$ cat config.mk
export PLATFORM = ihp-sg13g2
export DESIGN_NAME = ram_loader
export DESIGN_NICKNAME = d
export VERILOG_FILES = /design/src/rtl/ram_loader.sv
export SDC_FILE = /design/constraint.sdc
export NUM_CORES = 1
export LEC_CHECK = 0
export ABC_CLOCK_PERIOD_IN_PS = 1900
export CAP_MARGIN = 40
export CELL_PAD_IN_SITES_DETAIL_PLACEMENT = 1
export CELL_PAD_IN_SITES_GLOBAL_PLACEMENT = 2
export CORE_MARGIN = 25
export CORE_UTILIZATION = 35
export CTS_CLUSTER_DIAMETER = 150
export DETAILED_ROUTE_END_ITERATION = 6
export DONT_BUFFER_PORTS = 1
export GPL_TIMING_DRIVEN = 0
export PLACE_DENSITY = 0.78
export SKIP_CTS_REPAIR_TIMING = 1
export SLEW_MARGIN = 30
export SYNTH_ARGS = -nofsm -noshare
export SYNTH_HDL_FRONTEND = slang
export SYNTH_SLANG_ARGS = --single-unit
$ cat constraint.sdc
create_clock -name clk -period 1.9 [get_ports clk]
set_clock_uncertainty 0.1 [all_clocks]
set_input_delay 0.095 -clock clk [delete_from_list [all_inputs] [get_ports clk]]
set_output_delay 0.095 -clock clk [all_outputs]
set_load 0.005 [all_outputs]
$ cat src/rtl/ram_loader.sv
// rtl/ram_loader.sv - stream loader and checksum verifier for the SAP-1 16x8 RAM
//
// Ports:
//   clk, reset             rising-edge clock, asynchronous active-low reset
//   start, abort, length   load control; length sampled with start (0 or >16 means 16)
//   in_valid/in_data/in_ready   byte stream into the loader
//   wr_en/wr_address/wr_data    RAM write port, one strobe per accepted byte
//   rd_ce/rd_address/rd_data    RAM read port, rd_ce active-low
//   busy                   load or verify in progress (CPU hold)
//   done                   one-cycle pulse at the end of verify
//   error                  readback checksum mismatch, held until the next start
//   checksum               running 8-bit sum of the bytes written
module ram_loader #(
  parameter int AW = 4,
  parameter int DW = 8
) (
  input  logic          clk,
  input  logic          reset,
  input  logic          start,
  input  logic          abort,
  input  logic [AW:0]   length,
  input  logic          in_valid,
  input  logic [DW-1:0] in_data,
  output logic          in_ready,
  output logic          wr_en,
  output logic [AW-1:0] wr_address,
  output logic [DW-1:0] wr_data,
  output logic          rd_ce,
  output logic [AW-1:0] rd_address,
  input  logic [DW-1:0] rd_data,
  output logic          busy,
  output logic          done,
  output logic          error,
  output logic [DW-1:0] checksum
);

  localparam logic [AW:0] DEPTH_N = (AW+1)'(1 << AW);
  localparam logic [AW:0] ONE     = (AW+1)'(1);

  typedef enum logic [2:0] {
    IDLE,
    LOAD,
    FLUSH,
    V_ADDR,
    V_SAMPLE,
    CHECK
  } state_t;

  state_t        state;
  logic [AW:0]   n_len;   // bytes to load this run, 1..16
  logic [AW:0]   cnt;     // bytes written, then bytes read back
  logic [DW-1:0] rdsum;

  // A zero length means a full RAM; anything larger than the RAM is clamped.
  logic [AW:0] length_eff;
  assign length_eff = (length == '0 || length > DEPTH_N) ? DEPTH_N : length;

  logic cnt_last;
  assign cnt_last = (cnt == n_len - ONE);

  always_ff @(posedge clk or negedge reset) begin
    if (!reset) begin
      state      <= IDLE;
      n_len      <= '0;
      cnt        <= '0;
      rdsum      <= '0;
      in_ready   <= 1'b0;
      wr_en      <= 1'b0;
      wr_address <= '0;
      wr_data    <= '0;
      rd_ce      <= 1'b1;
      rd_address <= '0;
      busy       <= 1'b0;
      done       <= 1'b0;
      error      <= 1'b0;
      checksum   <= '0;
    end else begin
      // Strobes are single-cycle unless re-asserted below.
      wr_en <= 1'b0;
      done  <= 1'b0;
      if (abort) begin
        // Leaves error and checksum as they were so the host can inspect them.
        state    <= IDLE;
        busy     <= 1'b0;
        in_ready <= 1'b0;
        rd_ce    <= 1'b1;
      end else begin
        case (state)
          IDLE: begin
            if (start) begin
              n_len    <= length_eff;
              cnt      <= '0;
              checksum <= '0;
              rdsum    <= '0;
              error    <= 1'b0;
              busy     <= 1'b1;
              in_ready <= 1'b1;
              state    <= LOAD;
            end
          end
          LOAD: begin
            if (in_valid && in_ready) begin
              wr_en      <= 1'b1;
              wr_address <= cnt[AW-1:0];
              wr_data    <= in_data;
              checksum   <= checksum + in_data;
              cnt        <= cnt + ONE;
              if (cnt_last) begin
                in_ready <= 1'b0;
                state    <= FLUSH;
              end
            end
          end
          FLUSH: begin
            // The last write strobe is on the bus during this cycle.
            cnt   <= '0;
            state <= V_ADDR;
          end
          V_ADDR: begin
            rd_ce      <= 1'b0;
            rd_address <= cnt[AW-1:0];
            state      <= V_SAMPLE;
          end
          V_SAMPLE: begin
            // RAM read is combinational from rd_address, so data is valid now.
            rdsum <= rdsum + rd_data;
            cnt   <= cnt + ONE;
            if (cnt_last) begin
              rd_ce <= 1'b1;
              state <= CHECK;
            end else begin
              state <= V_ADDR;
            end
          end
          CHECK: begin
            error <= (rdsum != checksum);
            done  <= 1'b1;
            busy  <= 1'b0;
            state <= IDLE;
          end
          default: state <= IDLE;
        endcase
      end
    end
  end

endmodule

==> results of run 1 <==
## cell families after synthesis
kind of cell,count (synthesis)
DFF,51
AOI/OAI and AO/OA,70
muxes,26
buffers and inverters,23
xor gates and xnor gates,21
and+or+nand+nor,153
## per-layer routing
metal,GRT usage,share of wire,vias up
Metal1,-,-,1334
Metal2,0.1260,0.51,1213
Metal3,0.08618,0.46,30
Metal4,0.0005775,0.024,0
Metal5,0,0,-
## critical path: stages (launching register included)
cell      delay, ns
dfrbpq_1       0.21
inv_1          0.12
nor2_1         0.13
nand3_1        0.17
buf_4          0.13
buf_1          0.15
buf_2          0.14
buf_1          0.20
mux2_1         0.18
## stage by stage
step           utilization  std cells  hold WS, ns  area (um^2)  setup WS [ns]
2_1_floorplan            -        344      0.09201         5519         0.5495
3_3_place_gp        0.3656        344       0.1098         5519         0.3386
3_5_place_dp        0.3695        352       0.1141         5577         0.1262
4_1_cts             0.3799        366      -0.1477         5735         0.1286
5_1_grt             0.4109        394     0.002914         6203         0.1029
6_report            0.4109        394      0.01094         6203         0.2557
## flip-flops by register name, indices dropped and copies added (netlist names)
signal / count
cnt: 5
busy: 1
rdsum: 8
error: 1
wr_data: 8
n_len: 5
wr_en: 1
rd_address: 4
rd_ce: 1
checksum: 8
in_ready: 1
done: 1
wr_address: 4
state: 3
## final cells by class
class,instances,area (um^2),area share
buffer,10,99.79,0.01609
clock buffer,9,130.6,0.02106
clock inverter,5,27.22,0.004387
inverter,13,70.76,0.01141
multi-input combinational,270,2850,0.4595
sequential,51,2498,0.4027
timing repair buffer,36,526.2,0.08482
## cells in the mapped netlist (5+ instances only)
master	instances	area [um^2]
xnor2_1	16	232.2
a21oi_1	18	163.3
nor3_1	6	54.43
nand2b_1	11	99.79
nor2_1	34	246.8
nor2b_1	7	63.50
mux2_1	25	453.6
or2_1	7	63.50
inv_1	13	70.76
nand3_1	11	99.79
xor2_1	5	72.58
nand3b_1	8	101.6
nand4_1	9	97.98
a21o_1	12	152.4
a221oi_1	6	87.09
and2_1	5	45.36
o21ai_1	29	263.1
nand2_1	41	297.6
dfrbpq_1	51	2498
## where the power goes
group          internal (W)  switching, W
combinational      0.000157      0.000126
clock              0.000183      0.000247
sequential          0.00160     0.0000918
## worst min-delay path by stage
stage / end
floorplan: busy
global placement: n_len[3]
global route: rdsum[5]
finish: rdsum[7]
detailed placement: n_len[2]
CTS: n_len[2]
==> flow_summary_export.csv, run 1 <==
group,metric,value,unit
outcome,violations,"fanout limit",
detailed_routing,route.final.wire_length,12370,um
timing,final_period_minus_worst_setup_slack,1.644,ns
synthesis,synth_comb_area_leader,"simple AND/OR/NAND/NOR gates",
floorplanning,io_pins,56,
detailed_routing,via_count,2577,
detailed_routing,drtIter0Drc,72,
timing,timing.final.max_slew_violations,0,
outcome,status,"finished, violations left",
setup_path,crit_path_class,"reg2reg",
placement,portBuffers,0,
floorplanning,die_w,175.6,um
detailed_routing,metal4RoutedLength,293,um
power_and_ir_drop,power.density,388.3,nW/um^2
detailed_routing,remaining_drc_errors,0,
grt,grt_antenna_before_repair,0,
detailed_routing,wl_metal2,6354,um
synthesis,synth_flop_cell,"dfrbpq_1",
layout,mostFrequentLayoutCells,"dfrbpq_1 (51), nand2_1 (41), nor2_1 (34)",
setup_path,worst_ep_arrival_time,1.66,ns
detailed_routing,ant_nets,0,
grt,grt_first_pass_wirelength,18240,um
worst_hold_path,worst_hold_startpoint,"rd_data[6]",
clocking,clockRootBuffer,"buf_4",
detailed_routing,route.detailed.wl_per_inst,31.39,um
clocking,cts_tree,"built",
setup_path,reg2reg_depth,8,
power_and_ir_drop,cellLeakagePower,550.9,nW
grt,groute.usage.overall,0.05214,
layout,filler_cells_inserted,1043,
clocking,ctsLongestPathBuffers,2,
detailed_routing,routed_via_density,6.541,
grt,via_count_of_the_first_global_routing_pass,2598,
synthesis,yosys.cell_types.count,32,
timing,drv_fanout,2,
power_and_ir_drop,vdd_ir_drop_max,4618,uV
floorplanning,die_outline_area,30830,um^2
worst_hold_path,hold-path-cell-count,3,
layout,final_common_cell,"dfrbpq_1",
timing,finalHoldViolations,0,
synthesis,synth-xor-area-share,0.05523,
timing,fin_crit_sh,0.8654,
setup_path,crit_fanout,8,
grt,largest_net_degree_at_the_start_of_global_routing,52,
clocking,cts-buffers-inserted,9,
clocking,cts_num_sinks,51,
synthesis,postSynthAreaPerCell,16.04,um^2
setup_path,critical_path.reg2reg.startpoint,"state[0]",
synthesis,synthesis.yosys.warnings,1,
detailed_routing,dr.pass1.iters,4,
clocking,cts_htree_levels,3,
synthesis,yosys_register_bits,51,
setup_path,worst_r2r_endpoint,"wr_data[0]",
floorplanning,core_area,15100,um^2
setup_path,required,1.91,ns
synthesis,post_synth_instance_area,5519,um^2
detailed_routing,metal3RoutedLength,5719,um
floorplanning,fp.dieH,175.6,um
setup_path,setup.worst_path.start,"state[0]",
synthesis,multiplexer_share_of_the_synthesized_area,0.08580,
synthesis,syn-instance-count,344,
setup_path,startpoint_type,"flop",
timing,final.setup.tns,0,ns
flow_run,timing.max_cap.violations,0,
timing,report.final.setup_viol,0,
floorplanning,floorplan.rows,32,
synthesis,synth-seq-area-share,0.4527,
clocking,path_clk_slew,0.05,ns
layout,syn2layout_area_growth,12.39,%
floorplanning,floorplan.tapcells,0,
synthesis,synth_fp_nets,370,
synthesis,synth_simple_gate_area_share,0.2443,
power_and_ir_drop,total_power,0.002409,W
clocking,clk_latency,0.24,ns
setup_path,critPathCaptureType,"flop",
layout,num-nets-final,417,
layout,insertedDiodeCount,0,
placement,gp_congestion,0.5040,
timing,rsz0062_at_grt,"no",
timing,tightestPinTransition,0.3831,ns
worst_hold_path,timing.hold.worst.class,"in2reg",
setup_path,timing.reg2reg.setup_slack,0.26,ns
grt,remaining_overflow_grt,0,
timing,max-slew-margin-rel,0.8472,
floorplanning,start_util,0.3656,
placement,dp_hpwl,9123,um
timing,max_freq,0.6081,GHz
synthesis,synth_compound_area_frac,0.1311,
setup_path,worstSetupEndpoint,"wr_data[0]",
layout,layout-drive-gt1-share,0.05584,
No activity file was read; power rests on OpenSTA's default activity.
==> run 2, diff against run 1 <==
- CORE_UTILIZATION: 35 -> 26
- PLACE_DENSITY: 0.78 -> 0.62
==> run 2 against run 1 <==
The run still ends with fanout limit unresolved; global-route usage is 0.83 points lower; first-iteration DRC count is 28% higher; sequential power hardly changed; die area is 24% higher; clock-buffer cell count stayed put; via count is 2.6% lower; highest routed layer unchanged.
==> flow_summary_export.csv, run 2 (synthesized netlist as in run 1, its figures left out) <==
group,metric,value,unit
layout,syn2layout_area_growth,11.80,%
grt,grt_antenna_before_repair,0,
detailed_routing,route.detailed.wl_per_inst,33.24,um
detailed_routing,via_count,2510,
clocking,path_clk_slew,0.03,ns
outcome,violations,"fanout limit",
timing,report.final.setup_viol,0,
timing,rsz0062_at_grt,"no",
setup_path,critPathCaptureType,"flop",
timing,tightestPinTransition,0.6069,ns
floorplanning,io_pins,56,
power_and_ir_drop,power.density,423.4,nW/um^2
clocking,cts-buffers-inserted,9,
clocking,clk_latency,0.18,ns
detailed_routing,routed_via_density,6.486,
layout,largestRegisters,"checksum x8, rdsum x8, wr_data x8",
placement,dp_slack,0.04875,ns
floorplanning,fp.dieH,195.7,um
setup_path,crit_path_class,"reg2reg",
clocking,cts_htree_levels,3,
detailed_routing,dr.pass1.iters,4,
timing,post-route-worst-setup-slack,0.1960,ns
floorplanning,core_area,20820,um^2
timing,max_freq,0.5869,GHz
detailed_routing,ant_nets,0,
layout,layout-drive-gt1-share,0.05685,
placement,gp_congestion,0.4720,
placement,dp_hpwl,9703,um
grt,groute.usage.overall,0.04385,
worst_hold_path,timing.hold.worst.class,"in2reg",
setup_path,crit_fanout,8,
timing,drv_fanout,2,
setup_path,worst_ep_arrival_time,1.67,ns
layout,final_common_cell,"dfrbpq_1",
layout,mostFrequentLayoutCells,"dfrbpq_1 (51), nand2_1 (41), nor2_1 (34)",
grt,via_count_of_the_first_global_routing_pass,2629,
power_and_ir_drop,clkPwrFrac,0.245,
power_and_ir_drop,share_seq_of_total_power,0.652,
timing,final.setup.tns,0,ns
grt,remaining_overflow_grt,0,
floorplanning,floorplan.rows,38,
timing,final_period_minus_worst_setup_slack,1.704,ns
outcome,status,"finished, violations left",
clocking,ctsLongestPathBuffers,2,
placement,portBuffers,0,
clocking,cts_tree,"built",
detailed_routing,route.final.wire_length,12860,um
grt,largest_net_degree_at_the_start_of_global_routing,52,
power_and_ir_drop,switching_share,0.1892,
floorplanning,die_outline_area,38300,um^2
power_and_ir_drop,power_frac_comb,0.103,
timing,max-slew-margin-rel,0.7580,
detailed_routing,remaining_drc_errors,0,
clocking,clockRootBuffer,"buf_8",
setup_path,required,1.86,ns
setup_path,startpoint_type,"flop",
layout,num-nets-final,410,
layout,insertedDiodeCount,0,
timing,fin_crit_sh,0.8968,
floorplanning,die_w,195.7,um
detailed_routing,drtIter0Drc,92,
flow_run,timing.max_cap.violations,0,
power_and_ir_drop,vdd_ir_drop_max,2096,uV
clocking,cts_num_sinks,51,
power_and_ir_drop,cellLeakagePower,913.7,nW
timing,timing.final.max_slew_violations,0,
floorplanning,floorplan.tapcells,0,
power_and_ir_drop,internal_power,0.002117,W
power_and_ir_drop,power.switching,0.0004942,W
timing,finalHoldViolations,0,
grt,grt_first_pass_wirelength,18960,um
floorplanning,start_util,0.2651,
[run 2: changes by cell type in the layout (fill, tap and decap cells not counted)]
cell           delta
buf_4             -9
dlygate4sd3_1     -7
buf_8             +9
[run 2: area by class of cell]
cell class | instances | area [um^2]
fill | 1500 | 14650
timing repair buffer | 29 | 411.9
multi-input combinational | 270 | 2850
clock inverter | 5 | 27.22
clock buffer | 9 | 212.3
buffer | 10 | 99.79
sequential | 51 | 2498
inverter | 13 | 70.76
[run 2: metal layers]
layer   track usage  up-vias  wire length [um]
Metal3      0.07161       17              5830
Metal4    0.0009124        0                58
Metal5            0        -                 0
Metal1            -     1326                 -
Metal2       0.1066     1167              6973
[run 2: critical path: stages (launching register included)]
cell and delay, ns:
dfrbpq_1 0.17, buf_4 0.09, nor2_2 0.17, nand3_1 0.21, buf_4 0.14, buf_1 0.17, buf_2 0.15, buf_1 0.21
mux2_1 0.18
[run 2: final timing paths]
path                                 from            end  slack (ns)  cells past startpoint
worst max-delay path             state[2]  wr_address[2]        0.20                      8
worst min-delay path            length[0]       n_len[4]       0.007                      3
worst max register to register   state[2]  wr_address[2]        0.20                      8
worst min register to register   n_len[3]       n_len[3]        0.20                      2
max in group asynchronous           reset  rd_address[2]        0.83                      1
min in group asynchronous           reset         cnt[2]        0.02                      1
[run 2: stage by stage]
| stage | instances | cell area, um^2 | total power [W] | hold slack, ns | utilization |
|---|---|---|---|---|---|
| detailed placement | 352 | 5577 | 0.001954 | 0.1117 | 0.2679 |
| floorplan | 344 | 5519 | 0.001873 | 0.09201 | - |
| CTS | 366 | 5817 | 0.002600 | -0.08530 | 0.2794 |
| global placement | 344 | 5519 | 0.001944 | 0.1118 | 0.2651 |
| finish | 387 | 6171 | 0.002613 | 0.006623 | 0.2964 |
| global route | 387 | 6171 | 0.002721 | 0.004996 | 0.2964 |
[run 2: power groups by stage]
stage / logic, W / registers, W / clock network, W
5_1_grt: 0.000298 / 0.00172 / 0.000700
2_1_floorplan: 0.000190 / 0.00168 / 0
3_5_place_dp: 0.000226 / 0.00173 / 0
3_3_place_gp: 0.000219 / 0.00173 / 0
6_report: 0.000268 / 0.00170 / 0.000640
4_1_cts: 0.000227 / 0.00171 / 0.000659
==> run 3, diff against run 2 <==
- BUFFER_PORTS_ARGS: unset -> -buffer_cell sg13g2_buf_2
- DONT_BUFFER_PORTS: 1 -> unset
- PLACE_DENSITY: 0.62 -> 0.67
==> run 3 against run 2 <==
The run ends with hold timing unresolved; critical path depth stayed put; core utilization up 1.2 points; die area unchanged; first-iteration DRC count decreased by 42%; final area up 4.0%; clock-buffer cell count unchanged; wire length is 1.2% lower; sequential power hardly changed; clock power barely moved; maximum frequency grew 1.9%; global-route usage up 0.14 points; critical path type unchanged; critical endpoint is now wr_address[3]; largest cell class unchanged; largest power group unchanged.
==> flow_summary_export.csv, run 3 (synthesized netlist as in run 1, its figures left out) <==
group,metric,value,unit
power_and_ir_drop,cellLeakagePower,889.4,nW
timing,tightestPinTransition,0.3203,ns
layout,register_area,2498,um^2
detailed_routing,metal3RoutedLength,5695,um
clocking,clockRootBuffer,"buf_8",
detailed_routing,via_count,2611,
timing,fin_worst_hold_slack,-0.001992,ns
floorplanning,start_util,0.2651,
floorplanning,core_area,20820,um^2
floorplanning,fp.dieH,195.7,um
outcome,violations,"hold timing",
detailed_routing,ant_nets,0,
detailed_routing,dr.pass1.iters,4,
layout,syn2layout_area_growth,16.31,%
layout,largestRegisters,"checksum x8, rdsum x8, wr_data x8",
layout,multiInputGateArea,2850,um^2
timing,max_freq,0.5982,GHz
layout,layout-drive-gt1-share,0.1732,
setup_path,critical-path-slowest-cell,"buf_1",
setup_path,required,1.86,ns
timing,final_period_minus_worst_setup_slack,1.672,ns
timing,report.final.setup_viol,0,
layout,num-nets-final,456,
timing,timing.final.max_slew_violations,0,
placement,gp_congestion,0.4792,
clocking,cts_num_sinks,51,
detailed_routing,metal4RoutedLength,40,um
detailed_routing,drtIter0Drc,53,
floorplanning,die_w,195.7,um
layout,filler_cells_inserted,1530,
floorplanning,floorplan.rows,38,
worst_hold_path,timing.hold.worst.class,"in2reg",
grt,groute.usage.overall,0.04521,
clocking,cts-buffers-inserted,9,
setup_path,cpPeakStageDelay,0.21,ns
layout,mostFrequentLayoutCells,"buf_2 (57), dfrbpq_1 (51), nand2_1 (41)",
power_and_ir_drop,power.density,415.8,nW/um^2
placement,portBuffers,54,
clocking,cts_tree,"built",
setup_path,crit_path_class,"reg2reg",
setup_path,worst_ep_arrival_time,1.63,ns
clocking,ctsLongestPathBuffers,2,
setup_path,startpoint_type,"flop",
outcome,status,"finished, violations left",
layout,final_common_cell,"buf_2",
detailed_routing,wl_metal2,6968,um
grt,largest_net_degree_at_the_start_of_global_routing,9,
setup_path,cell_chain_of_the_critical_path,"buf_4, nor2_2, nand3_1, buf_4, buf_1, buf_2, buf_1, mux2_1",
placement,dp_hpwl,10370,um
timing,max-slew-margin-rel,0.8723,
timing,final.setup.tns,0,ns
floorplanning,floorplan.tapcells,0,
timing,rsz0062_at_grt,"no",
clocking,cts_htree_levels,3,
clocking,clk_latency,0.18,ns
layout,insertedDiodeCount,0,
power_and_ir_drop,vdd_ir_drop_max,3049,uV
setup_path,critPathCaptureType,"flop",
placement,postPlaceCellArea,6133,um^2
grt,grt_antenna_before_repair,0,
grt,remaining_overflow_grt,0,
setup_path,crit_fanout,8,
timing,fin_crit_sh,0.8798,
grt,via_count_of_the_first_global_routing_pass,2921,
floorplanning,io_pins,56,
grt,grt_first_pass_wirelength,19840,um
layout,utilization,0.3083,
layout,final_area,6419,um^2
timing,finalHoldViolations,1,
detailed_routing,route.final.wire_length,12700,um
clocking,path_clk_slew,0.03,ns
detailed_routing,routed_via_density,6.030,
timing,post-route-worst-setup-slack,0.2283,ns
timing,drv_fanout,0,
setup_path,timing.reg2reg.setup_slack,0.23,ns
detailed_routing,remaining_drc_errors,0,
floorplanning,die_outline_area,38300,um^2
flow_run,timing.max_cap.violations,0,
placement,dp_slack,0.07345,ns
detailed_routing,route.detailed.wl_per_inst,29.34,um
run 3: cell types whose count changed in the layout (fill, tap and decap cells not counted), sizes merged:
cell / delta
dlygate4sd3: -16
buf: +62
run 3: worst paths after layout:
kind,endpoint,cells after the start,start
max,wr_address[3],8,state[2]
min,n_len[3],3,length[3]
max reg2reg,wr_address[3],8,state[2]
min reg2reg,error,2,error
max in group asynchronous,error,4,reset
min in group asynchronous,rdsum[7],2,reset
run 3: area by class of cell:
type | instances | share of cell area
Clock inverter | 5 | 0.004240
Multi-Input combinational cell | 270 | 0.4440
Buffer | 10 | 0.01555
Timing Repair Buffer | 75 | 0.1029
Inverter | 13 | 0.01102
Sequential cell | 51 | 0.3892
Clock buffer | 9 | 0.03307
run 3: worst max-delay path: cells and delay by family, from the launching register on:
family / cells / cell delay, ns
mux: 1 / 0.18
simple gates: 2 / 0.36
flops: 1 / 0.17
buf+inv: 5 / 0.74
run 3: report_power, final:
group | internal [W] | switching, W | total [W]
Combinational | 0.000181 | 0.000162 | 0.000343
Sequential | 0.00161 | 0.0000739 | 0.00168
Clock | 0.000357 | 0.000284 | 0.000641
run 3: metal layers:
layer / vias up / track usage / share of wire
Metal2: 1184 / 0.1133 / 0.55
Metal3: 13 / 0.07196 / 0.45
Metal4: 0 / 0 / 0.0031
Metal5: - / 0 / 0
Metal1: 1414 / - / -
run 3: stage by stage:
stage	power, W	instances
detailed placement	0.002048	415
global placement	0.002033	398
CTS	0.002694	429
global route	0.002783	433
floorplan	0.001873	344
finish	0.002669	433
